`config.mk`:
```
export PLATFORM = asap7
export DESIGN_NAME = instr_prefetch_unit
export DESIGN_NICKNAME = d
export VERILOG_FILES = /design/src/rtl/instr_prefetch_unit.sv
export SDC_FILE = /design/constraint.sdc
export NUM_CORES = 1
export LEC_CHECK = 0
export BUFFER_PORTS_ARGS = -buffer_cell BUFx4_ASAP7_75t_R
export CORE_MARGIN = 0.75
export CORE_UTILIZATION = 60
export CORNER = BC
export CTS_CLUSTER_DIAMETER = 25
export DETAILED_ROUTE_END_ITERATION = 10
export GPL_ROUTABILITY_DRIVEN = 0
export GPL_TIMING_DRIVEN = 1
export PLACE_DENSITY_LB_ADDON = 0.05
export RECOVER_POWER = 100
export SETUP_SLACK_MARGIN = 15.0
export SYNTH_ARGS = -nofsm -noshare
export SYNTH_HDL_FRONTEND = slang
export SYNTH_SLANG_ARGS = --single-unit
```
`constraint.sdc`:
```
# times in ps, capacitances in fF
create_clock -name clk -period 640 [get_ports clk]
set_clock_uncertainty 20 [all_clocks]
set_input_delay 0 -clock clk [delete_from_list [all_inputs] [get_ports clk]]
set_output_delay 0 -clock clk [all_outputs]
set_load 2 [all_outputs]
```
`src/rtl/instr_prefetch_unit.sv`:
```
// Instruction prefetch unit: issues sequential word fetches to a synchronous-read
// instruction memory, buffers returned words with their PCs in a DEPTH-entry queue,
// and hands them to decode over a valid/ready handshake. A redirect flushes all
// buffered and in-flight work and restarts fetch at a new word-aligned PC.
// Optional feature macro: IFU_PERF_COUNTERS_EN adds saturating perf_delivered and
// perf_redirects counters as extra output ports.
module instr_prefetch_unit #(
    parameter int unsigned              ADDRESS_WIDTH = 32,
    parameter int unsigned              INSTR_WIDTH   = 32,
    parameter int unsigned              DEPTH         = 4,
    parameter logic [ADDRESS_WIDTH-1:0] RESET_PC      = '0
) (
    input  logic                     clk,
    input  logic                     reset,
    input  logic                     fetch_en,
    input  logic                     redirect,
    input  logic [ADDRESS_WIDTH-1:0] redirect_pc,
    output logic                     imem_req,
    output logic [ADDRESS_WIDTH-1:0] imem_addr,
    input  logic [INSTR_WIDTH-1:0]   imem_rdata,
    output logic                     instr_valid,
    input  logic                     instr_ready,
    output logic [INSTR_WIDTH-1:0]   instr,
    output logic [ADDRESS_WIDTH-1:0] instr_pc
`ifdef IFU_PERF_COUNTERS_EN
    ,
    output logic [31:0]              perf_delivered,
    output logic [31:0]              perf_redirects
`endif
);

    localparam int unsigned PtrW = $clog2(DEPTH);
    localparam int unsigned CntW = PtrW + 1;

    logic [ADDRESS_WIDTH-1:0] fetch_pc_q, fetch_pc_d;
    logic                     inflight_q, inflight_d;
    logic [ADDRESS_WIDTH-1:0] inflight_pc_q, inflight_pc_d;
    logic [PtrW-1:0]          rd_ptr_q, rd_ptr_d;
    logic [PtrW-1:0]          wr_ptr_q, wr_ptr_d;
    logic [CntW-1:0]          count_q, count_d;
    logic [CntW-1:0]          occupancy;

    logic [INSTR_WIDTH-1:0]   instr_mem_q [DEPTH];
    logic [ADDRESS_WIDTH-1:0] pc_mem_q    [DEPTH];

    logic push;
    logic pop;

    // Low address bits are always forced to zero on a redirect.
    logic unused_redirect_pc_lsb;
    assign unused_redirect_pc_lsb = ^redirect_pc[1:0];

    // The in-flight slot is counted as occupied so a returning word always has room.
    assign occupancy = count_q + CntW'(inflight_q);
    assign imem_req  = fetch_en & ~redirect & ~reset & (occupancy < CntW'(DEPTH));
    assign imem_addr = fetch_pc_q;

    // A redirect discards both the returning word and any pop in the same cycle.
    assign push = inflight_q & ~redirect;
    assign pop  = instr_valid & instr_ready & ~redirect;

    assign instr_valid = (count_q != '0);
    assign instr       = instr_mem_q[rd_ptr_q];
    assign instr_pc    = pc_mem_q[rd_ptr_q];

    // Next-state for fetch PC, in-flight tracking and queue bookkeeping.
    always_comb begin
        fetch_pc_d    = fetch_pc_q;
        inflight_d    = inflight_q;
        inflight_pc_d = inflight_pc_q;
        rd_ptr_d      = rd_ptr_q;
        wr_ptr_d      = wr_ptr_q;
        count_d       = count_q;
        if (redirect) begin
            fetch_pc_d = {redirect_pc[ADDRESS_WIDTH-1:2], 2'b00};
            inflight_d = 1'b0;
            rd_ptr_d   = '0;
            wr_ptr_d   = '0;
            count_d    = '0;
        end else begin
            inflight_d = imem_req;
            if (imem_req) begin
                fetch_pc_d    = fetch_pc_q + ADDRESS_WIDTH'(4);
                inflight_pc_d = fetch_pc_q;
            end
            if (push) begin
                wr_ptr_d = wr_ptr_q + PtrW'(1);
            end
            if (pop) begin
                rd_ptr_d = rd_ptr_q + PtrW'(1);
            end
            unique case ({push, pop})
                2'b10:   count_d = count_q + CntW'(1);
                2'b01:   count_d = count_q - CntW'(1);
                default: count_d = count_q;
            endcase
        end
    end

    // Control state registers with synchronous reset.
    always_ff @(posedge clk) begin
        if (reset) begin
            fetch_pc_q    <= RESET_PC;
            inflight_q    <= 1'b0;
            inflight_pc_q <= '0;
            rd_ptr_q      <= '0;
            wr_ptr_q      <= '0;
            count_q       <= '0;
        end else begin
            fetch_pc_q    <= fetch_pc_d;
            inflight_q    <= inflight_d;
            inflight_pc_q <= inflight_pc_d;
            rd_ptr_q      <= rd_ptr_d;
            wr_ptr_q      <= wr_ptr_d;
            count_q       <= count_d;
        end
    end

    // Queue storage; contents are don't-care until count marks them valid.
    always_ff @(posedge clk) begin
        if (push && !reset) begin
            instr_mem_q[wr_ptr_q] <= imem_rdata;
            pc_mem_q[wr_ptr_q]    <= inflight_pc_q;
        end
    end

`ifdef IFU_PERF_COUNTERS_EN
    logic [31:0] perf_delivered_q;
    logic [31:0] perf_redirects_q;

    // Saturating event counters for delivered instructions and redirects.
    always_ff @(posedge clk) begin
        if (reset) begin
            perf_delivered_q <= '0;
            perf_redirects_q <= '0;
        end else begin
            if (instr_valid && instr_ready && (perf_delivered_q != '1)) begin
                perf_delivered_q <= perf_delivered_q + 32'd1;
            end
            if (redirect && (perf_redirects_q != '1)) begin
                perf_redirects_q <= perf_redirects_q + 32'd1;
            end
        end
    end

    assign perf_delivered = perf_delivered_q;
    assign perf_redirects = perf_redirects_q;
`endif

endmodule

```
==> impl_results.md, run 1 <==
- Yosys top cell area share: between 40% and 50%
- # IOs: roughly 170
- Global-route wire length before repair: approximately 7500 µm
- Syn_area_per_cell: about 0.12 µm²
- Largest net degree at the start of global routing: a little over 90
- Fillers: 1703
- Multi-input gate area: 104 µm²
- Drt pass-1 iters: 4
- CTS Sinks: 318
- DRC: 0
- Area after DPL: about 230 µm²
- Setup crit start kind: primary input
- Share of cells above drive strength 1: 44.1%
- CP endpoint kind: output port
- Async S/R FF share, synth: 0%
- Largest cells by area after synthesis: DFFHQNx1 43%, AO21x1 11%, NAND2x1 7.3%
- Most used DFF post-synth: DFFHQNx1
- Cell Pwr Density: ~7000 mW/mm²
- CTS H-tree lvls: 2
- Routed wl M3: approximately 2300 µm
- Largest family of logic cells by synthesized area: compound AO/OA/AOI/OAI gates
- Hold Fails Final Rpt: 0
- Syn. warnings: 1
- Setup TNS: 0 ps
- CTS root buffer: BUFx4
- Clock transition at the registers of the reported paths: between 10 and 15 ps
- Critical path arrival: 477 ps
- Max IR drop VDD: between 2 and 2.5 mV
- Hold/Removal Path Class: in2reg
- Area grow syn2layout: 23.4%
- Skew-Pair Late Insertion Delay: 71 ps
- Routed wl M4: 552 µm
- Clock period minus final worst setup slack: just under 500 ps
- Routed WL: between 4000 and 5000 µm
- Total grt overflow: 0
- Most used cell along the critical path: BUFx2
- CP Class: in2out
- Final #Nets: between 2000 and 2500
- Xor/xnor cell area share of the yosys netlist: 0.745%
- GRT Total Usage: between 10% and 20%
- 1st-iter DRT viols: approximately 360
- Post-synth cell types: 39
- Status: finished, violations left
- Die width: approximately 20 µm
- Biggest area consumer among synthesized cells: DFFHQNx1
- Clock Path Buffers: 3
- CP max-delay cell: INVx1
- PostCTS Resize Cnt: 0
- Port bufs: 160
- Initial Util: about three fifths
- Syn Std Cell Area: roughly 220 µm²
- CP max FO: between 50 and 60
- Slowest stage delay, CP: ~120 ps
- Max-Cap Viols: 7
- Clock buffer count from CTS: 37
- Seq/Total Area, Yosys: between 40% and 50%
- Die Span Y: just over 20 µm
- Adder-cell area share of the yosys netlist: 0%
- Antenna cells: 0
- Final Cycle Share: between 70% and 80%
- Count of final setup violators: 0
- Simple-gate share of the synthesized area: between 20% and 30%
- M2 wire length: about 1800 µm
- Max_slew headroom: -54.1%
- Worst-path cell chain: BUFx2, BUFx2, BUFx2, BUFx2, NOR2x1, AND2x2, BUFx2, NAND2x1, INVx1, BUFx4
- Register cell area after layout: 92.7 µm²
- Worst r2r path cells: 7
- CTS tree: done
- CP required: between 600 and 700 ps
- Hold path cells: 8
- Number of routed nets with antenna violations: 0
- Worst-Margin Slew: around 490 ps
- Max-slew violations: around 380
- Core Region: between 300 and 400 µm²
- Unrepaired setup endpoints after global routing: no
- Vias in the first global route: 15600
- Yosys reg bits: roughly 320
- Compound-cell area share of the yosys netlist: a little over a quarter
- Violated checks: max-capacitance violations, max-slew violations
- Dpl hpwl: roughly 2500 µm
- Die area: between 400 and 500 µm²
- Fmax: a little over 2000 MHz
- Final instance area: 266 µm²
- Synth Instances: between 1500 and 2000
- Rows: between 60 and 70
- Vias: 17000
- DR WL/cell: ~2 µm
- P_leak: roughly 180 nW
- Vias per std cell: 7.15
-- critical path: cells and delay by family --
family | cells | cell delay [ps]
buffers and inverters | 7 | 315
and+or+nand+nor | 3 | 129
-- cell usage after synthesis (5+ instances only) --
library cell  instances
AND3x1               15
AO32x1               20
OR3x1                45
NAND2x1             179
OR5x1                 5
AND2x2               82
INVx1               194
OR4x1                15
OA211x2              98
AND4x1               10
BUFx2               120
NOR2x1              148
OA31x2                6
AO21x1              262
OA21x2              136
AOI21x1              18
XNOR2x2               6
DFFHQNx1            318
OR2x2                 8
-- registers in the layout (all words and copies together) (netlist names), named ones only --
register and flops:
inflight_q 1, count_q 3, pc_mem_q 120, rd_ptr_q 2, wr_ptr_q 2, inflight_pc_q 30
instr_mem_q 128, imem_addr 30
-- layout by cell type, fill, tap and decap left out, types with 2 or more instances in the layout --
cell	n
BUFx4f	7
BUFx8	34
BUFx4	164
OA21x2	136
INVx1	195
BUFx3	3
OR3x1	46
BUFx6f	2
AOI211x1	4
NOR3x1	2
XNOR2x2	6
NAND2x1	180
NOR2x1	148
AOI21x1	18
BUFx12	3
OR4x1	15
OR5x1	5
AND3x1	15
AO21x1	262
XOR2x2	4
NAND3x1	2
AND4x1	10
OA211x2	98
AND5x1	3
DFFHQNx1	318
OR2x2	8
AO32x1	20
AO22x1	3
AOI22x1	3
OA31x2	6
BUFx2	433
AND2x2	82
TIELOx1	4
-- metal layers --
| layer | vias up | global-route usage [%] |
|---|---|---|
| M1 | 6710 | - |
| M2 | 8957 | 32.4 |
| M3 | 1188 | 27.9 |
| M4 | 176 | 3.01 |
| M5 | 2 | 2.57 |
| M6 | 0 | 0 |
| M7 | - | 0 |
-- logic make-up after synthesis --
family	after synthesis
AO/OA/AOI/OAI	554
AND/OR/NAND/NOR	517
buffers and inverters	324
flip-flops	318
XOR/XNOR	10
other	1
-- cell type report --
class,instances,share of cell area (%)
Clock buffer,63,3.39
Clock inverter,1,0.0274
Inverter,195,3.21
Multi-Input combinational cell,1081,39.1
Sequential cell,318,34.9
Tap cell,138,1.51
Tie cell,4,0.0658
Timing Repair Buffer,583,17.8
-- what timing repair did --
item                      CTS  global route
hold endpoints to repair  177            21
hold buffers              394            21
setup buffers               0             0
-- stage by stage --
step / power, mW / hold WS [ps] / util, % / worst slack [ps] / instances
global route: 1.91 / 0.175 / 75.5 / 138 / 2383
CTS: 1.86 / -12.8 / 75.1 / 249 / 2362
floorplan: 1.12 / -17.7 / - / 408 / 1727
finish: 1.87 / 2.61 / 75.5 / 143 / 2383
global placement: 1.22 / 1.02 / 64.4 / 314 / 1904
detailed placement: 1.22 / 1.18 / 64.4 / 312 / 1904
-- power by group --
| group | switching [mW] | internal (mW) |
|---|---|---|
| logic | 0.146 | 0.237 |
| clock network | 0.266 | 0.343 |
| registers | 0.0356 | 0.839 |
| total | 0.448 | 1.42 |
-- path summary, 6_finish.rpt --
check             startpoint         endpoint  slack, ps
max                 redirect         imem_req        143
min          redirect_pc[11]    imem_addr[11]          3
max reg2reg       inflight_q    imem_addr[28]        164
min reg2reg  pc_mem_q[2][26]  pc_mem_q[2][26]         18
Power figures use the tool's default switching activity.
==> run 2, diff against run 1 <==
ABC_AREA = 1   (was not set)
clock period = 460 ps   (was 640 ps; I/O delays follow)
==> impl_results.md, run 2 <==
- Routed WL: 4670 µm (-1.7%)
- CTS tree: done
- Top Usage Layer GRT: M2
- Hold Fails Final Rpt: 0 (unchanged)
- Setup crit start kind: flip-flop
- CP Class: reg2out
- Worst setup startpoint: count_q[0]
- Syn. warnings: 1 (unchanged)
- CP max FO: 55 (unchanged)
- CTS H-tree lvls: 2 (unchanged)
- 1st-iter DRT viols: 356 (-0.56%)
- GR Util M4: 2.63% (-0.38 points)
- Most flops, register: instr_mem_q
- Die width: 20.7 µm (+1.2%)
- Violated checks: max-capacitance violations, max-slew violations
- Yosys reg bits: 318 (unchanged)
- Clock period minus final worst setup slack: 408 ps
- CP required: 440 ps (-180 ps)
- Clock transition at the registers of the reported paths: 12 ps (about the same)
- Max_slew headroom: -17.5% (+37 points)
- Max FFs per register: 128 (unchanged)
- Clock buffer count from CTS: 38 (+2.7%)
- DR WL/cell: 1.86 µm (-6.7%)
- Count of final setup violators: 0 (unchanged)
- CTS Sinks: 318 (unchanged)
- Max-slew violations: 63 (-84%)
- Most frequent cell after synthesis: AO21x1
- List of most frequent post-synthesis cells: 402 x AO21x1, 318 x DFFHQNx1, 260 x NAND2x1, 174 x NOR2x1, 169 x INVx1
- Setup TNS: 0 ps (unchanged)
- Register cell area after layout: 92.8 µm² (about the same)
- Vias in the first global route: 15800 (+1.4%)
- Area grow syn2layout: 24.6%
- Skew-Pair Late Insertion Delay: 72 ps (about the same)
- Yosys top cell area share: 41.9% (-1.1 points)
- Hold/Removal Path Class: in2reg
- Global-route wire length before repair: 7340 µm (-1.7%)
- Largest cells by area after synthesis: DFFHQNx1 42%, AO21x1 16%, NAND2x1 10%
- Post-synth cell types: 30 (-23%)
- P_leak: 168 nW (-3.9%)
- Status: finished, violations left
- Post-route insts no fill: 2510 (+5.3%)
- Worst Path Buf+Inv: 3 (-4)
- Syn_area_per_cell: 0.124 µm² (-0.91%)
- Core Region: 362 µm² (+2.9%)
- Rows: 70 (+1.4%)
- GRT Total Usage: 12.6% (-0.95 points)
- Slowest stage delay, CP: 71 ps (-54 ps)
- Worst-Margin Slew: 376 ps (-117 ps)
- Final #Nets: 2416 (+5.5%)
- Port bufs: 160 (unchanged)
- CP endpoint kind: output port
- Largest regs: instr_mem_q: 128 flops, pc_mem_q: 120 flops
- Most frequent cells in the layout: 501 x BUFx2, 402 x AO21x1, 316 x DFFHQNx1
- Biggest area consumer among synthesized cells: DFFHQNx1
- Final Cycle Share: between 80% and 90%
- Antenna cells: 0 (unchanged)
- Placed cell count: 1978 (+3.9%)
- Vias: 16900 (-0.65%)
- Crit-path leading delay family: buffers and inverters
- Grt M2 use: 29.2% (-3.2 points)
- Drt pass-1 iters: 4 (unchanged)
- Fmax: about 2400 MHz
- Most used DFF post-synth: DFFHQNx1
- Vias per std cell: 6.74 (-5.7%)
- Largest net degree at the start of global routing: 125 (+36%)
- Initial Util: 61.0% (-0.15 points)
- CP max-delay cell: INVx4
- Routing usage on M3: 27.1% (-0.83 points)
- Die Span Y: 20.7 µm (+1.2%)
- PostCTS Resize Cnt: 0 (unchanged)
- Worst hold path startpoint: imem_rdata[11]
- Number of routed nets with antenna violations: 0 (unchanged)
- Synth Instances: 1786 (+3.6%)
- Hold slack: 4.49 ps (+1.88 ps)
- Dpl hpwl: 2490 µm (-1.8%)
- Multi-input gate area: 110 µm² (+5.8%)
- DRC: 0 (unchanged)
- # IOs: 167 (unchanged)
- Total grt overflow: 0 (unchanged)
- Async S/R FF share, synth: 0% (unchanged)
- Syn Std Cell Area: 221 µm² (+2.7%)
- Seq/Total Area, Yosys: 41.9% (-1.1 points)
- Critical path arrival: 388 ps (-89 ps)
- FF-to-FF Start: count_q[0]
- Die area: 428 µm² (+2.5%)
- Leading cell type in the layout, fill and taps excluded: BUFx2
- Max-Cap Viols: 1 (-6)
- Fillers: 1766 (+3.7%)
- Cell Pwr Density: 9140 mW/mm² (+30%)
- Clock Path Buffers: 3 (unchanged)
- CTS root buffer: BUFx4
- Max IR drop VDD: 2.96 mV (+40%)
- Share of cells above drive strength 1: 38.1% (-6.0 points)
- Worst-path cell chain: NOR2x2, AND2x2, NOR2x1, OAI21x1, BUFx2, INVx4, BUFx4
- Unrepaired setup endpoints after global routing: no
-- run 2: per-layer routing --
layer,part of all wire [%],wire length (µm),vias to the layer above
M6,0,0,0
M7,0,0,-
M2,38,1770,9059
M4,8.7,405,133
M3,51,2380,847
M5,2.3,107,2
M1,-,-,6882
-- run 2: cells by family after synthesis --
family / Yosys count / share of synthesized area (%)
compound gates: 643 / 28.0
xor+xnor: 12 / 0.870
buf+inv: 306 / 8.33
flops: 318 / 41.9
other cells: 1 / 0.0198
simple gates: 506 / 20.8
-- run 2: repair_timing --
item / 4_1_cts / 5_1_grt
setup buffers: 0 / 0
hold buffers: 415 / 54
setup endpoints to repair: 0 / 0
endpoints found under the hold margin: 198 / 69
-- run 2: final timing paths --
check | endpoint | slack, ps | cells after the start
min reg2reg | inflight_pc_q[31] | 18 | 1
max | imem_req | 52 | 7
min | instr_mem_q[0][11] | 4 | 8
max reg2reg | imem_addr[21] | 90 | 9
-- run 2: stage by stage --
step	setup WS [ps]	power [mW]	instance area, µm²	utilization [%]
2_1_floorplan	241	1.51	221	-
3_3_place_gp	131	1.63	233	64.4
3_5_place_dp	128	1.63	233	64.4
4_1_cts	85.0	2.51	272	75.2
5_1_grt	39.3	2.58	276	76.0
6_report	51.6	2.52	276	76.0
-- run 2: tightest hold or removal path, cell delays in order --
cell and delay, ps:
BUFx2 11, BUFx2 12, BUFx2 12, BUFx4 17, BUFx2 13, BUFx2 13, OA21x2 16, BUFx2 12
-- run 2: area by class of cell --
class,instances,area share [%]
sequential,318,33.7
clock buffer,61,3.11
tap,140,1.48
inverter,172,2.76
clock inverter,2,0.0529
timing repair buffer,652,19.0
tie,4,0.0635
multi-input combinational,1161,39.9
-- run 2: where the power goes --
group	switching [mW]	internal [mW]	total, mW
combinational	0.184	0.304	0.488
clock	0.370	0.452	0.822
sequential	0.0661	1.14	1.21
==> run 3, diff against run 2 <==
--- a/config.mk
+++ b/config.mk
@@ -19,2 +19,3 @@
 export SETUP_SLACK_MARGIN = 15.0
+export SLEW_MARGIN = 20
 export SYNTH_ARGS = -nofsm -noshare
@@ -22 +23,2 @@
 export SYNTH_SLANG_ARGS = --single-unit
+export TNS_END_PERCENT = 1
==> constraint.sdc (replaced) <==
# times in ps, capacitances in fF
create_clock -name clk -period 460 [get_ports clk]
set_clock_uncertainty 20 [all_clocks]
set_input_delay 23 -clock clk [delete_from_list [all_inputs] [get_ports clk]]
set_output_delay 23 -clock clk [all_outputs]
set_load 2 [all_outputs]
==> impl_results.md, run 3 (synthesized netlist as in run 2, its figures left out) <==
- Slowest stage delay, CP: 65 ps (-6 ps)
- Vias in the first global route: 15400 (-3.1%)
- Hold/Removal Path Class: in2reg
- Area after DPL: 233 µm² (-0.10%)
- Setup TNS: 0 ps (unchanged)
- Setup crit start kind: flip-flop
- Clock transition at the registers of the reported paths: 12 ps (about the same)
- PostCTS Resize Cnt: 0 (unchanged)
- Max-Cap Viols: 1 (unchanged)
- Unrepaired setup endpoints after global routing: no
- Dpl hpwl: 2480 µm (-0.45%)
- Most flops, register: instr_mem_q
- Final instance area: 263 µm² (-4.5%)
- Area grow syn2layout: 19.0%
- Worst r2r path cells: 6 (-3)
- Post-route insts no fill: 2335 (-7.0%)
- Vias: 15900 (-6.1%)
- Initial Util: 61.0% (unchanged)
- CTS tree: done
- Post-route core utilization: 72.6% (-3.4 points)
- Pre-CTS setup slack: 138 ps (+10.1 ps)
- Clock buffer count from CTS: 38 (unchanged)
- Worst-path cell chain: NOR2x2, AND2x2, NOR2x1, OAI21x1, BUFx3, INVx4, BUFx4
- Port bufs: 160 (unchanged)
- CP max-delay cell: INVx4
- Leading cell type in the layout, fill and taps excluded: AO21x1
- Vias per std cell: 6.81 (+0.95%)
- Count of final setup violators: 0 (unchanged)
- Drt pass-1 iters: 4 (unchanged)
- Post-CTS Setup Inserts: 0 (unchanged)
- P_leak: 160 nW (-4.7%)
- Total Power: 2.49 mW (-1.0%)
- Largest regs: instr_mem_q: 128 flops, pc_mem_q: 120 flops
- Die area: 428 µm² (unchanged)
- CTS Sinks: 318 (unchanged)
- Hold Fails Final Rpt: 0 (unchanged)
- Max-slew violations: 63 (unchanged)
- Levels on crit path: 7 (unchanged)
- Critical path arrival: 369 ps (-19 ps)
- Die width: 20.7 µm (unchanged)
- Cell Pwr Density: 9470 mW/mm² (+3.7%)
- GRT Total Usage: 12.0% (-0.55 points)
- Most frequent cells in the layout: 402 x AO21x1, 320 x BUFx2, 316 x DFFHQNx1
- Number of routed nets with antenna violations: 0 (unchanged)
- FF-to-FF Start: wr_ptr_q[0]
- Global-route wire length before repair: 7050 µm (-4.0%)
- Max FFs per register: 128 (unchanged)
- Fmax: 2430 MHz (-0.94%)
- Rows: 70 (unchanged)
- CP endpoint kind: output port
- Final Cycle Share: 89.6% (+0.84 points)
- Max IR drop VDD: 2.92 mV (-1.3%)
- Die Span Y: 20.7 µm (unchanged)
- Placed cell count: 1976 (-0.10%)
- Hold slack: 4.36 ps (-0.135 ps)
- Violated checks: max-capacitance violations, max-slew violations
- Largest net degree at the start of global routing: 125 (unchanged)
- Setup crit end: imem_req
- Fillers: 1831 (+3.7%)
- 1st-iter DRT viols: 275 (-23%)
- Core Region: 362 µm² (unchanged)
- Worst-Margin Slew: 393 ps (+16.4 ps)
- Max_slew headroom: -22.7% (-5.1 points)
- Worst setup startpoint: count_q[0]
- DR WL/cell: 1.83 µm (-1.5%)
- Crit-path leading delay family: buffers and inverters
- Clock period minus final worst setup slack: 412 ps (+3.87 ps)
- Total grt overflow: 0 (unchanged)
- Skew-Pair Late Insertion Delay: 71 ps (about the same)
- Worst Path Buf+Inv: 3 (unchanged)
- CP required: 417 ps (-23 ps)
- # IOs: 167 (unchanged)
- R2R setup slack: 85 ps (-4 ps)
- Final worst slack: 47.7 ps (-3.87 ps)
- DRC: 0 (unchanged)
- RR Endpoint: instr_mem_q[2][2]
- Share of cells above drive strength 1: 33.2% (-4.9 points)
- CTS H-tree lvls: 2 (unchanged)
- CP Class: reg2out
- Clock Path Buffers: 3 (unchanged)
- Final #Nets: 2243 (-7.2%)
- Antenna cells: 0 (unchanged)
- CP max FO: 55 (unchanged)
- Hold-fix buffers, CTS: 297 (-28%)
- Status: finished, violations left
- CTS root buffer: BUFx4
- Routed WL: 4280 µm (-8.4%)
-- run 3: changes by cell type in the layout (fill, tap and decap cells not counted), sizes merged --
| cell | previous run | this run |
|---|---|---|
| INV | 174 | 176 |
| BUF | 713 | 536 |
-- run 3: report_power, final --
group / switching, mW / internal, mW / total (mW)
Combinational: 0.173 / 0.278 / 0.451
Sequential: 0.0660 / 1.14 / 1.21
Clock: 0.373 / 0.460 / 0.834
-- run 3: worst min path at each step --
| stage | endpoint | depth (start not counted) | from | slack, ps |
|---|---|---|---|---|
| 6_report | instr_mem_q[0][2] | 6 | imem_rdata[2] | 4 |
| 5_1_grt | instr_mem_q[0][23] | 6 | imem_rdata[23] | 0.4 |
| 4_1_cts | imem_addr[5] | 5 | redirect | 0.4 |
| 3_5_place_dp | inflight_pc_q[31] | 1 | imem_addr[31] | 21 |
| 3_3_place_gp | inflight_pc_q[31] | 1 | imem_addr[31] | 21 |
| 2_1_floorplan | imem_addr[6] | 2 | redirect_pc[6] | 7 |
-- run 3: layout make-up --
type / count / area (µm²) / area share [%]
Sequential cell: 318 / 92.8 / 35.3
Timing Repair Buffer: 479 / 39.7 / 15.1
Tap cell: 140 / 4.08 / 1.55
Multi-Input combinational cell: 1161 / 110 / 41.8
Tie cell: 4 / 0.175 / 0.0665
Clock inverter: 4 / 0.321 / 0.122
Inverter: 172 / 7.60 / 2.89
Clock buffer: 57 / 8.53 / 3.24
-- run 3: worst reg2reg max path: cells and delay by family (launching register included) --
kind	cells	stage delay, ps
simple gates	2	163
buf+inv	3	121
flops	1	43
compound gates	1	18
-- run 3: layer usage --
layer / global-route usage (%) / up-vias / routed length (µm)
M1: - / 6534 / -
M2: 27.8 / 8511 / 1700
M3: 25.8 / 736 / 2150
M4: 2.68 / 112 / 339
M5: 2.04 / 0 / 93
M6: 0 / 0 / 0
M7: 0 / - / 0
